### src/rtl/sys_defs.sv
// Shared rename-path definitions: free-list sizing, tag/pointer types and packet structs.
package sys_defs;

  localparam int NUM_PR   = 64;
  localparam int NUM_ARCH = 32;
  localparam int NUM_FL   = NUM_PR - NUM_ARCH;  // must be a power of 2
  localparam int PR_IDX_W = $clog2(NUM_PR);
  localparam int FL_IDX_W = $clog2(NUM_FL);
  localparam int FL_PTR_W = FL_IDX_W + 1;       // extra MSB is the wrap bit

  typedef logic [PR_IDX_W-1:0] pr_tag_t;
  typedef logic [FL_PTR_W-1:0] fl_ptr_t;

  typedef struct packed {
    logic    dispatch;
    logic    retire;
    pr_tag_t T_old;
    logic    rollback;
    fl_ptr_t rollback_head;
  } FL_PACKET_IN;

  typedef struct packed {
    pr_tag_t T;
    fl_ptr_t head;
    logic    empty;
    fl_ptr_t count;
  } FL_PACKET_OUT;

endpackage

### src/rtl/free_list_if.sv
// Rename-stage <-> free-list port bundle. Inputs are sampled on the rising clock edge;
// T_out/head_out/empty/count_out are combinational views of the current head state.
interface free_list_if;
  import sys_defs::*;

  logic    en;
  logic    dispatch_en;
  logic    retire_en;
  pr_tag_t T_old_in;
  logic    rollback_en;
  fl_ptr_t rollback_head_in;
  pr_tag_t T_out;
  fl_ptr_t head_out;
  logic    empty;
  fl_ptr_t count_out;

  modport master (
    output en, dispatch_en, retire_en, T_old_in, rollback_en, rollback_head_in,
    input  T_out, head_out, empty, count_out
  );

  modport slave (
    input  en, dispatch_en, retire_en, T_old_in, rollback_en, rollback_head_in,
    output T_out, head_out, empty, count_out
  );

endinterface

### src/rtl/free_list.sv
// Circular free list of physical register tags with checkpoint rollback of the head pointer.
// Optional FREELIST_BYPASS_EN forwards a retiring tag straight to dispatch when the list is empty.
module free_list
  import sys_defs::*;
(
  input  logic      clock,
  input  logic      reset,
  free_list_if.slave fl
);

  FL_PACKET_IN  in_pkt;
  FL_PACKET_OUT out_pkt;

  pr_tag_t entry_q [NUM_FL];
  pr_tag_t entry_d [NUM_FL];
  fl_ptr_t head_q, head_d;
  fl_ptr_t tail_q, tail_d;
  fl_ptr_t count;
  logic    empty_raw;
  logic    pop;
  logic    push;
  logic    bypass;

  assign in_pkt = '{dispatch:      fl.dispatch_en,
                    retire:        fl.retire_en,
                    T_old:         fl.T_old_in,
                    rollback:      fl.rollback_en,
                    rollback_head: fl.rollback_head_in};

  always_comb begin
    count     = tail_q - head_q;
    empty_raw = (count == '0);
`ifdef FREELIST_BYPASS_EN
    bypass    = empty_raw && fl.en && in_pkt.retire && in_pkt.dispatch && !in_pkt.rollback;
`else
    bypass    = 1'b0;
`endif
    pop  = fl.en && in_pkt.dispatch && !empty_raw && !in_pkt.rollback;
    // A bypassed tag goes straight to dispatch, so it never enters storage.
    push = fl.en && in_pkt.retire && !bypass;

    head_d = head_q;
    if (fl.en && in_pkt.rollback) begin
      head_d = in_pkt.rollback_head;
    end else if (pop) begin
      head_d = head_q + fl_ptr_t'(1);
    end

    tail_d  = push ? tail_q + fl_ptr_t'(1) : tail_q;
    entry_d = entry_q;
    if (push) begin
      entry_d[tail_q[FL_IDX_W-1:0]] = in_pkt.T_old;
    end

    out_pkt.T     = bypass ? in_pkt.T_old : entry_q[head_q[FL_IDX_W-1:0]];
    out_pkt.head  = head_q;
    out_pkt.empty = empty_raw && !bypass;
    out_pkt.count = count;
  end

  always_ff @(posedge clock or negedge reset) begin
    if (!reset) begin
      head_q <= '0;
      tail_q <= fl_ptr_t'(NUM_FL);
      for (int i = 0; i < NUM_FL; i++) begin
        entry_q[i] <= pr_tag_t'(NUM_ARCH + i);
      end
    end else begin
      head_q  <= head_d;
      tail_q  <= tail_d;
      entry_q <= entry_d;
    end
  end

  assign fl.T_out     = out_pkt.T;
  assign fl.head_out  = out_pkt.head;
  assign fl.empty     = out_pkt.empty;
  assign fl.count_out = out_pkt.count;

endmodule
### src/flat_wrapper.sv
// flat-port wrapper written by rule: the top's interface ports become plain ports
module free_list_flat import sys_defs::*;
  (clock, reset, fl_en, fl_dispatch_en, fl_retire_en, fl_T_old_in, fl_rollback_en, fl_rollback_head_in, fl_T_out, fl_head_out, fl_empty, fl_count_out);
  free_list_if fl_i ();
  input  logic clock;
  input  logic reset;
  input wire logic [$bits(fl_i.en)-1:0] fl_en;
  input wire logic [$bits(fl_i.dispatch_en)-1:0] fl_dispatch_en;
  input wire logic [$bits(fl_i.retire_en)-1:0] fl_retire_en;
  input wire logic [$bits(fl_i.T_old_in)-1:0] fl_T_old_in;
  input wire logic [$bits(fl_i.rollback_en)-1:0] fl_rollback_en;
  input wire logic [$bits(fl_i.rollback_head_in)-1:0] fl_rollback_head_in;
  output wire logic [$bits(fl_i.T_out)-1:0] fl_T_out;
  output wire logic [$bits(fl_i.head_out)-1:0] fl_head_out;
  output wire logic [$bits(fl_i.empty)-1:0] fl_empty;
  output wire logic [$bits(fl_i.count_out)-1:0] fl_count_out;
  assign fl_i.en = fl_en;
  assign fl_i.dispatch_en = fl_dispatch_en;
  assign fl_i.retire_en = fl_retire_en;
  assign fl_i.T_old_in = fl_T_old_in;
  assign fl_i.rollback_en = fl_rollback_en;
  assign fl_i.rollback_head_in = fl_rollback_head_in;
  assign fl_T_out = fl_i.T_out;
  assign fl_head_out = fl_i.head_out;
  assign fl_empty = fl_i.empty;
  assign fl_count_out = fl_i.count_out;
  free_list u_core (.clock(clock), .reset(reset), .fl(fl_i));
endmodule
### config.mk
export PLATFORM = ihp-sg13g2
export DESIGN_NAME = free_list_flat
export DESIGN_NICKNAME = d
export VERILOG_FILES = /design/src/rtl/sys_defs.sv /design/src/rtl/free_list_if.sv /design/src/rtl/free_list.sv /design/src/flat_wrapper.sv
export SDC_FILE = /design/constraint.sdc
export NUM_CORES = 1
export LEC_CHECK = 0
export BUFFER_PORTS_ARGS = -buffer_cell sg13g2_buf_2
export CELL_PAD_IN_SITES_DETAIL_PLACEMENT = 1
export CELL_PAD_IN_SITES_GLOBAL_PLACEMENT = 1
export CORE_AREA = 20 20 261 216
export DETAILED_ROUTE_END_ITERATION = 6
export DIE_AREA = 0 0 281 236
export GPL_ROUTABILITY_DRIVEN = 0
export PLACE_DENSITY_LB_ADDON = 0.3
export SYNTH_ARGS = -nofsm -noshare
export SYNTH_HDL_FRONTEND = slang
export SYNTH_SLANG_ARGS = --single-unit
### constraint.sdc
create_clock -name clock -period 2.4 [get_ports clock]
set_input_delay 0.48 -clock clock [delete_from_list [all_inputs] [get_ports clock]]
set_output_delay 0.48 -clock clock [all_outputs]
set_load 0.01 [all_outputs]
==> results of run 1 <==
cell usage in the layout (no fill, tap or decap), types with 3 or more instances in the layout:
cell type	instances
a21oi_1	34
and2_1	21
buf_1	117
buf_16	28
buf_2	49
buf_4	5
buf_8	8
dfrbpq_1	204
inv_1	24
mux2_1	87
mux4_1	49
nand2_1	148
nand2b_1	17
nand3_1	13
nand3b_1	3
nand4_1	9
nor2_1	30
nor2b_1	9
nor3_1	6
nor4_1	4
o21ai_1	128
xnor2_1	17
area by class of cell:
type / count / area (µm²)
Fill cell: 2957 / 25900
Sequential cell: 204 / 9990
Multi-Input combinational cell: 588 / 7430
Timing Repair Buffer: 174 / 1440
Clock buffer: 33 / 1390
Inverter: 27 / 156
Clock inverter: 1 / 10.9
power breakdown:
group	internal, mW	switching [mW]	total, mW
sequential	6.51	0.552	7.06
combinational	2.24	2.03	4.27
clock	1.84	0.995	2.84
total	10.6	3.57	14.2
worst min path at each step:
stage                        start                   to  depth (start not counted)
6_report       u_core.entry_q[143]  u_core.entry_q[143]                          2
4_1_cts        u_core.entry_q[169]  u_core.entry_q[169]                          2
3_5_place_dp    u_core.entry_q[58]   u_core.entry_q[58]                          2
2_1_floorplan  u_core.entry_q[110]  u_core.entry_q[110]                          2
3_3_place_gp    u_core.entry_q[11]   u_core.entry_q[11]                          2
5_1_grt          u_core.entry_q[5]    u_core.entry_q[5]                          2
cell families after synthesis:
logic type	after synthesis	synth area share
AND/OR/NAND/NOR	268	0.120
AO/OA/AOI/OAI	165	0.0822
multiplexers	136	0.188
XOR/XNOR	19	0.0151
buffers and inverters	116	0.0489
flip-flops	204	0.546
state kept, by name, indices dropped and copies added, names as in the netlist:
| name | count |
|---|---|
| u_core.entry_q | 192 |
| u_core.tail_q | 6 |
| u_core.fl.head_out | 6 |
worst register-to-register path, stage by stage, from the launching register on:
cell and delay, ns:
dfrbpq_1 0.22, buf_1 0.15, nand3_1 0.20, nor2_1 0.40
nand3_1 0.47, buf_1 0.19, nand2_1 0.05, o21ai_1 0.04
per-stage QoR:
stage | utilization | setup slack, ns | instance area (µm²) | hold slack, ns
finish | 0.440 | 0.145 | 20400 | 0.281
CTS | 0.440 | 0.113 | 20400 | 0.284
global placement | 0.410 | 0.404 | 19000 | 0.271
detailed placement | 0.410 | 0.389 | 19000 | 0.276
floorplan | - | 0.464 | 18300 | 0.262
global route | 0.440 | 0.0108 | 20400 | 0.296
per-layer routing:
metal   GRT usage  wire, µm  part of all wire  up-vias
Metal5          0        14           0.00036        -
Metal4          0       197            0.0051        2
Metal3      0.132     18500              0.48       38
Metal2      0.178     19700              0.51     3354
Metal1          -         -                 -     3594
==> results by group, run 1 <==
Setup path
  • Crit Path Category: reg2out
  • Reg2reg setup slack: 0.54 ns
  • CP Capture Type: output pin
  • CP Max Fanout: 8
  • Startpoint types: flop
  • Critical path depth: 7
  • Crit path DAT: 1.78 ns
  • Slowest CP cell: dfrbpq_1
  • Worst-path cell chain: buf_4 > buf_4 > buf_8 > mux4_1 > mux2_1 > mux4_1 > buf_2
  • CP required: 1.92 ns
  • CP endpoint: fl_T_out[4]
  • WP buf/inv: 4
  • Reg2Reg Capture Point: u_core.entry_q[159]
  • Crit-path max cell delay: 0.29 ns
  • Worst Setup SP: u_core.fl.head_out[2]
  • Reg2Reg Depth: 7
  • Cell family with most CP delay: buffers and inverters
  • Reg-to-Reg Start: u_core.tail_q[0]

Logic synthesis
  • Yosys top cell area share: 0.546
  • Synth Flop Type: dfrbpq_1
  • Netlist cell types: 33
  • Post-synth net total: 926
  • Synth top area cells: dfrbpq_1, mux4_1, mux2_1
  • Avg Inst Size Synth: 20.2 µm²
  • Yosys warnings: 1
  • Count leader, synth: dfrbpq_1
  • Register area share after synthesis: 0.546
  • Top cell type by total area after synthesis: dfrbpq_1
  • Post-synthesis register bit count: 204
  • Post-Syn Instances: 908
  • Commonest cells post-synth: dfrbpq_1, nand2_1, o21ai_1
  • Synth Cell Area: 18300 µm²

Clock tree
  • TritonCTS clock tree: done
  • Postcts setup bufs: 0
  • CTS root buffer: buf_8
  • TritonCTS Buffers: 31
  • Hold-fix buffers, CTS: 0
  • Post-CTS resize count: 0
  • CTS max path bufs: 3
  • Clk pin slew, worst setup/hold paths: 0.03 ns
  • H-tree depth: 2
  • Clock insertion delay at the later pin of the skew report: 0.30 ns
  • Total clock sinks: 204

Place
  • # placed instances: 992
  • DP HPWL: 29100 µm
  • Port Buffers: 36

Die
  • Die height: 236 µm
  • Die X: 281 µm
  • Initial Util: 0.395
  • Die area: 66300 µm²
  • Rows: 51
  • Ports: 37
  • Core Area: 46400 µm²
  • Tap Count: 0

STA
  • Slew @ Worst Pin: 0.547 ns
  • Final Hold Viols: 0
  • Final setup vio count: 0
  • Pins over their fanout limit: 0
  • Relative slew slack: 0.782
  • Min Clock Period, post-route: 2.26 ns
  • RSZ-0062 raised after global routing: false
  • FMAX: 0.443 GHz
  • Fin Setup TNS: 0 ns
  • Max Slew Vio Count: 0
  • Clk_skew: 0.0101 ns
  • Final period utilization: 0.940

Detailed routing
  • DRT antenna net count: 0
  • Residual DRC: 0
  • Initial DRC Count: 258
  • Via count: 6988
  • WL per Instance: 37.4 µm
  • Post-Route WL: 38400 µm
  • Pre-Repair DR Iteration Count: 4
  • Via/cell ratio: 6.80

Hold path
  • Hold Path Class: reg2reg

Layout
  • Ant diodes: 0
  • Fin cells: 1027
  • Area grow syn2layout: 11.4%
  • Share of layout cells above drive strength 1: 0.0974
  • Net count, final: 1044

Power and ir drop
  • Total power: 14.2 mW
  • Leakage: 1670 nW
  • Cell Pwr Density: 694 nW/µm²
  • VDD IR max: 14.7 mV

Global route
  • GRT Resource Usage Total: 0.0763
  • First-pass GRT wire length: 58400 µm
  • Vias in the first global route: 7795
  • Initial antenna violation count: 0
  • Grt total ovfl: 0
  • Pin count of the biggest net entering global routing: 9

Run
  • Max Cap Violations: 0

Status
  • Outcome: finished, final reports clean
Note: power is estimated with default switching activity, not from simulation.
==> run 2: changes to the inputs <==
==> constraint.sdc (replaced) <==
create_clock -name clock -period 2.4 [get_ports clock]
set_input_delay 0 -clock clock [delete_from_list [all_inputs] [get_ports clock]]
set_output_delay 0 -clock clock [all_outputs]
set_load 0.005 [all_outputs]
==> run 2 against run 1 <==
Compared with the run above: sequential share of layout area is 0.23 points lower; worst setup slack better by 0.14 ns; utilization is 0.20 points higher; combinational power is 2% lower; register-to-register slack worse by 0.06 ns; cell count is 0.58% higher; design area is 0.46% higher; via count is 1.2% higher; first-iteration DRC count is 4.3% lower; non-clock buffer count is 6 higher; critical path depth is 1 higher; global-route usage hardly changed; highest routed layer is now Metal4.
==> results by group, run 2 (synthesis results as in run 1) <==
Place
  • DP HPWL: 29300 µm (was 29100 µm)
  • Port Buffers: 36 (unchanged)
  • Pre-CTS WS: 0.523 ns (was 0.389 ns)

Die
  • Tap Count: 0 (unchanged)
  • Rows: 51 (unchanged)
  • Die X: 281 µm (unchanged)
  • Die height: 236 µm (unchanged)
  • Core Area: 46400 µm² (unchanged)
  • Ports: 37 (unchanged)
  • Die area: 66300 µm² (unchanged)
  • Initial Util: 0.395 (unchanged)

Power and ir drop
  • Leakage: 1670 nW (about the same)
  • VDD IR max: 10.2 mV (was 14.7 mV)
  • Cell Pwr Density: 686 nW/µm² (was 694 nW/µm²)

Detailed routing
  • Metal3 Routed Length: 18500 µm (about the same)
  • Routed Metal2 length: 20100 µm (was 19700 µm)
  • Initial DRC Count: 247 (was 258)
  • WL Metal4: 190 µm (was 197 µm)
  • Post-Route WL: 38800 µm (was 38400 µm)
  • Via/cell ratio: 6.85 (was 6.80)
  • WL per Instance: 37.5 µm (was 37.4 µm)
  • Residual DRC: 0 (unchanged)
  • DRT antenna net count: 0 (unchanged)
  • Pre-Repair DR Iteration Count: 4 (unchanged)
  • Via count: 7072 (was 6988)

Global route
  • Vias in the first global route: 7870 (was 7795)
  • First-pass GRT wire length: 58400 µm (about the same)
  • Pin count of the biggest net entering global routing: 9 (unchanged)
  • Grt total ovfl: 0 (unchanged)
  • GRT Resource Usage Total: 0.0765 (was 0.0763)
  • Initial antenna violation count: 0 (unchanged)

Clock tree
  • CTS max path bufs: 3 (unchanged)
  • CTS root buffer: buf_8 (unchanged)
  • TritonCTS clock tree: done (unchanged)
  • Postcts setup bufs: 0 (unchanged)
  • TritonCTS Buffers: 31 (unchanged)
  • Clock insertion delay at the later pin of the skew report: 0.30 ns (about the same)
  • Post-CTS resize count: 0 (unchanged)
  • Clk pin slew, worst setup/hold paths: 0.03 ns (about the same)
  • Total clock sinks: 204 (unchanged)
  • H-tree depth: 2 (unchanged)

Layout
  • Net count, final: 1050 (was 1044)
  • Reg with most FFs: u_core.entry_q (unchanged)
  • Number of flip-flops under the largest register name: 192 (unchanged)
  • Commonest non-fill, non-tap cell in the layout: dfrbpq_1 (unchanged)
  • Share of layout cells above drive strength 1: 0.0813 (was 0.0974)
  • Ant diodes: 0 (unchanged)
  • Commonest non-fill, non-tap cells in the layout: dfrbpq_1, nand2_1, o21ai_1, buf_1, mux2_1 (unchanged)
  • Area grow syn2layout: 12.0% (was 11.4%)

Setup path
  • Crit path DAT: 2.11 ns (was 1.78 ns)
  • CP endpoint: fl_T_out[3] (was fl_T_out[4])
  • Crit-path max cell delay: 0.34 ns (was 0.29 ns)
  • Worst-path cell chain: buf_1 > buf_1 > mux4_1 > nand2_1 > nand3_1 > o21ai_1 > o21ai_1 > buf_2 (was buf_4 > buf_4 > buf_8 > mux4_1 > mux2_1 > mux4_1 > buf_2)
  • Slowest CP cell: buf_1 (was dfrbpq_1)
  • CP Capture Type: output pin (unchanged)
  • CP required: 2.40 ns (was 1.92 ns)
  • Worst Setup SP: u_core.fl.head_out[1] (was u_core.fl.head_out[2])
  • Crit Path Category: reg2out (unchanged)
  • Reg2Reg Depth: 8 (was 7)
  • Reg2Reg Capture Point: u_core.fl.head_out[0] (was u_core.entry_q[159])
  • Startpoint types: flop (unchanged)
  • Reg-to-Reg Start: u_core.fl.head_out[2] (was u_core.tail_q[0])
  • Reg2reg setup slack: 0.48 ns (was 0.54 ns)
  • CP Max Fanout: 8 (unchanged)

STA
  • Fin Setup TNS: 0 ns (unchanged)
  • Final Hold Viols: 0 (unchanged)
  • FMAX: 0.474 GHz (was 0.443 GHz)
  • Pins over their fanout limit: 0 (unchanged)
  • Final period utilization: 0.880 (was 0.940)
  • Final worst slack: 0.288 ns (was 0.145 ns)
  • Min Clock Period, post-route: 2.11 ns (was 2.26 ns)
  • Max Slew Vio Count: 0 (unchanged)
  • RSZ-0062 raised after global routing: false (unchanged)
  • Final setup vio count: 0 (unchanged)
  • Relative slew slack: 0.755 (was 0.782)
  • Clk_skew: 0.00791 ns (was 0.0101 ns)
  • Slew @ Worst Pin: 0.614 ns (was 0.547 ns)

Run
  • Max Cap Violations: 0 (unchanged)

Status
  • Outcome: finished, final reports clean (unchanged)

Hold path
  • Hold Path Class: in2reg (was reg2reg)
[run 2: cell count changes in the layout (fill, tap and decap cells not counted), sizes merged]
cell	change
dlygate4sd3	+16
buf	-10
[run 2: repair_timing]
item                                    CTS  global route
hold buffers                             16             0
hold endpoints to repair                 26             0
endpoints found under the setup margin    0             0
[run 2: how the worst min path moves through the flow]
stage	end	slack (ns)	cells after the start	startpoint
floorplan	u_core.entry_q[0]	0.1	0	reset
global placement	u_core.entry_q[120]	0.21	2	fl_T_old_in[0]
detailed placement	u_core.entry_q[105]	0.21	2	fl_T_old_in[3]
CTS	u_core.fl.head_out[5]	0.10	5	fl_dispatch_en
global route	u_core.fl.head_out[5]	0.17	5	fl_dispatch_en
finish	u_core.fl.head_out[5]	0.14	5	fl_dispatch_en
[run 2: critical path, delay by kind of cell, from the launching register on]
family | cells | cell delay (ns)
flip-flops | 1 | 0.27
AO/OA/AOI/OAI | 2 | 0.26
multiplexers | 1 | 0.30
AND/OR/NAND/NOR | 2 | 0.17
buffers and inverters | 3 | 0.81
[run 2: routing by layer]
metal	GRT usage	share of wire	vias to the layer above
Metal5	0	0	-
Metal1	-	-	3601
Metal4	0	0.0049	0
Metal3	0.132	0.48	33
Metal2	0.180	0.52	3438
[run 2: cell type report]
cell class              instances  area, µm²
clock inverters                 1       10.9
inverters                      27        156
clock buffers                  33       1390
multi-input cells             588       7430
repair buffers                180       1530
fillers                      2947      25900
flip-flops and latches        204       9990
[run 2: per-stage QoR]
step	hold WS, ns	utilization	instances	area (µm²)	power, mW
floorplan	0.0970	-	908	18300	9.94
global placement	0.208	0.407	983	18800	11.2
detailed placement	0.209	0.407	983	18800	11.3
CTS	0.103	0.442	1033	20500	14.1
global route	0.175	0.442	1033	20500	14.7
finish	0.143	0.442	1033	20500	14.1
[run 2: power by group]
| group | internal (mW) | switching (mW) |
|---|---|---|
| Clock | 1.84 | 1.01 |
| Combinational | 2.19 | 2.00 |
| Sequential | 6.52 | 0.515 |
==> run 3: changes to the inputs <==
Settings changed: ABC_AREA set to 1, CORE_AREA 20 20 261 216 to 20 20 259 214, DIE_AREA 0 0 281 236 to 0 0 279 234.
==> run 3 against run 2 <==
Compared with the run above: cell count rose by 25%; synthesized cell count rose by 26%; total power fell by 8.1%; clock power barely moved; flip-flop and latch count did not move; clock-buffer cell count did not move; routed wire length rose by 15%; critical path type unchanged; critical endpoint is now fl_T_out[4]; largest power group unchanged.
==> results by group, run 3 <==
Status
  • Outcome: finished, final reports clean (unchanged)

Layout
  • Net count, final: 1304 (was 1050)
  • Area grow syn2layout: 12.6% (was 12.0%)
  • Filler cells: 3093 (was 2947)
  • Number of flip-flops under the largest register name: 192 (unchanged)
  • Share of layout cells above drive strength 1: 0.0699 (was 0.0813)
  • Commonest non-fill, non-tap cell in the layout: nand2_1 (was dfrbpq_1)
  • Reg with most FFs: u_core.entry_q (unchanged)
  • Ant diodes: 0 (unchanged)
  • Commonest non-fill, non-tap cells in the layout: nand2_1, o21ai_1, dfrbpq_1, buf_1, a21oi_1 (was dfrbpq_1, nand2_1, o21ai_1, buf_1, mux2_1)

STA
  • Clk_skew: 0.00705 ns (was 0.00791 ns)
  • Fin Setup TNS: 0 ns (unchanged)
  • Relative slew slack: 0.810 (was 0.755)
  • Min Clock Period, post-route: 2.15 ns (was 2.11 ns)
  • Slew @ Worst Pin: 0.477 ns (was 0.614 ns)
  • Final period utilization: 0.896 (was 0.880)
  • Final Hold Viols: 0 (unchanged)
  • RSZ-0062 raised after global routing: false (unchanged)
  • FMAX: 0.465 GHz (was 0.474 GHz)
  • Max Slew Vio Count: 0 (unchanged)
  • Final setup vio count: 0 (unchanged)
  • Pins over their fanout limit: 0 (unchanged)

Detailed routing
  • Metal3 Routed Length: 22300 µm (was 18500 µm)
  • DRT antenna net count: 0 (unchanged)
  • Via count: 8551 (was 7072)
  • Residual DRC: 0 (unchanged)
  • WL per Instance: 34.7 µm (was 37.5 µm)
  • Via/cell ratio: 6.64 (was 6.85)
  • Highest Signal Layer: Metal5 (was Metal4)
  • WL Metal4: 837 µm (was 190 µm)
  • Routed Metal2 length: 21300 µm (was 20100 µm)
  • Pre-Repair DR Iteration Count: 4 (unchanged)
  • Initial DRC Count: 346 (was 247)
  • Post-Route WL: 44700 µm (was 38800 µm)

Global route
  • First-pass GRT wire length: 67200 µm (was 58400 µm)
  • Grt total ovfl: 0 (unchanged)
  • Initial antenna violation count: 0 (unchanged)
  • Pin count of the biggest net entering global routing: 9 (unchanged)
  • Vias in the first global route: 9100 (was 7870)
  • GRT Resource Usage Total: 0.0890 (was 0.0765)

Power and ir drop
  • P_int: 9.42 mW (was 10.6 mW)
  • Clock Power Share: 0.222 (was 0.203)
  • Comb power frac: 0.238 (was 0.298)
  • Total power: 12.9 mW (was 14.1 mW)
  • Switching power: 3.52 mW (about the same)
  • VDD IR max: 11.4 mV (was 10.2 mV)
  • Share of power burned in registers: 0.540 (was 0.500)
  • Sw Share: 0.272 (was 0.250)
  • Leakage: 1550 nW (was 1670 nW)
  • Cell Pwr Density: 638 nW/µm² (was 686 nW/µm²)

Clock tree
  • TritonCTS clock tree: done (unchanged)
  • CTS max path bufs: 3 (unchanged)
  • CTS root buffer: buf_8 (unchanged)
  • TritonCTS Buffers: 31 (unchanged)
  • Total clock sinks: 204 (unchanged)
  • Clk pin slew, worst setup/hold paths: 0.03 ns (about the same)
  • Postcts setup bufs: 0 (unchanged)
  • H-tree depth: 2 (unchanged)
  • Clock insertion delay at the later pin of the skew report: 0.30 ns (about the same)

Logic synthesis
  • Synth Flop Type: dfrbpq_1 (unchanged)
  • Synth Cell Area: 18000 µm² (was 18300 µm²)
  • Commonest cells post-synth: nand2_1, o21ai_1, dfrbpq_1 (was dfrbpq_1, nand2_1, o21ai_1)
  • Post-synthesis register bit count: 204 (unchanged)
  • Count leader, synth: nand2_1 (was dfrbpq_1)
  • Register area share after synthesis: 0.555 (was 0.546)
  • Netlist cell types: 30 (was 33)
  • Synth top area cells: dfrbpq_1, o21ai_1, nand2_1 (was dfrbpq_1, mux4_1, mux2_1)
  • Avg Inst Size Synth: 15.7 µm² (was 20.2 µm²)
  • Post-synth net total: 1165 (was 926)
  • Yosys warnings: 1 (unchanged)
  • Yosys top cell area share: 0.555 (was 0.546)
  • Top cell type by total area after synthesis: dfrbpq_1 (unchanged)
  • Post-Syn Instances: 1147 (was 908)

Place
  • DP HPWL: 33900 µm (was 29300 µm)
  • Port Buffers: 36 (unchanged)

Run
  • Max Cap Violations: 0 (unchanged)

Die
  • Die area: 65300 µm² (was 66300 µm²)
  • Tap Count: 0 (unchanged)
  • Ports: 37 (unchanged)
  • Initial Util: 0.399 (was 0.395)
  • Die X: 279 µm (was 281 µm)
  • Core Area: 45100 µm² (was 46400 µm²)
  • Rows: 50 (was 51)
  • Die height: 234 µm (was 236 µm)

Setup path
  • CP Max Fanout: 8 (unchanged)
  • Crit path DAT: 2.15 ns (was 2.11 ns)
  • Crit Path Category: reg2out (unchanged)
  • CP Capture Type: output pin (unchanged)
  • Reg-to-Reg Start: u_core.tail_q[0] (was u_core.fl.head_out[2])
  • CP required: 2.40 ns (about the same)
  • Worst Setup SP: u_core.fl.head_out[2] (was u_core.fl.head_out[1])
  • Startpoint types: flop (unchanged)

Hold path
  • Worst Hold Launch: fl_rollback_en (was fl_dispatch_en)
  • Hold Path Class: in2reg (unchanged)
==> run 3: cell count changes in the layout (fill, tap and decap cells not counted), moves of 21 or more <==
| cell | delta |
|---|---|
| a21oi_1 | +37 |
| mux4_1 | -49 |
| inv_1 | +44 |
| mux2_1 | -84 |
| nand3_1 | +28 |
| buf_1 | +21 |
| nand2_1 | +123 |
| o21ai_1 | +131 |
==> run 3: layer usage <==
layer / GRT usage / vias to the layer above
Metal1: - / 4273
Metal2: 0.195 / 4133
Metal3: 0.161 / 123
Metal4: 0.000987 / 22
Metal5: 0.00154 / -
==> run 3: layout make-up <==
class,instances,area [µm²],share of cell area
inverters,71,414,0.0204
repair buffers,198,1650,0.0815
multi-input cells,780,6800,0.336
flip-flops and latches,204,9990,0.493
clock buffers,33,1390,0.0685
clock inverters,1,10.9,0.000537
==> run 3: power groups by stage <==
| stage | logic [mW] | registers, mW | clock network, mW |
|---|---|---|---|
| 5_1_grt | 3.44 | 7.09 | 3.00 |
| 2_1_floorplan | 2.07 | 6.77 | 0 |
| 4_1_cts | 3.07 | 7.00 | 2.88 |
| 3_3_place_gp | 2.94 | 7.01 | 0 |
| 3_5_place_dp | 3.03 | 7.02 | 0 |
| 6_report | 3.08 | 6.99 | 2.87 |
==> run 3: timing repair <==
item	CTS	global route
hold buffers	16	0
hold endpoints to repair	29	0
resized for setup	0	0
==> run 3: critical path, cell delays in order (launching register included) <==
cell	delay [ns]
dfrbpq_1	0.23
buf_1	0.27
buf_1	0.23
buf_1	0.23
a21o_1	0.16
a21oi_1	0.04
o21ai_1	0.17
nand3_1	0.25
a22oi_1	0.15
buf_2	0.11
==> run 3: logic make-up (layout without fill, tap and decap cells) <==
kind of cell,after synthesis,count (layout),share of synthesized area
DFF,204,204,0.555
xor gates and xnor gates,16,16,0.0129
buffers and inverters,163,303,0.0665
muxes,3,3,0.00303
and+or+nand+nor,397,397,0.172
AOI/OAI and AO/OA,364,364,0.190
==> run 3: through the flow <==
stage | hold slack, ns | utilization | worst slack [ns] | instance area, µm² | instances
CTS | 0.0425 | 0.449 | 0.256 | 20300 | 1287
finish | 0.0655 | 0.449 | 0.250 | 20300 | 1287
floorplan | 0.0970 | - | 1.12 | 18000 | 1147
global placement | 0.161 | 0.413 | 0.527 | 18600 | 1237
global route | 0.0662 | 0.449 | 0.0837 | 20300 | 1287
detailed placement | 0.171 | 0.413 | 0.516 | 18600 | 1237
==> run 3: final timing paths <==
| kind | to | slack [ns] | cells past startpoint |
|---|---|---|---|
| worst max-delay path | fl_T_out[4] | 0.25 | 9 |
| worst min-delay path | u_core.fl.head_out[4] | 0.07 | 5 |
| worst min register to register | u_core.entry_q[186] | 0.29 | 2 |
| max in group asynchronous | u_core.entry_q[122] | 1.27 | 5 |
| worst max register to register | u_core.entry_q[97] | 0.45 | 6 |
| min in group asynchronous | u_core.entry_q[7] | 0.29 | 2 |
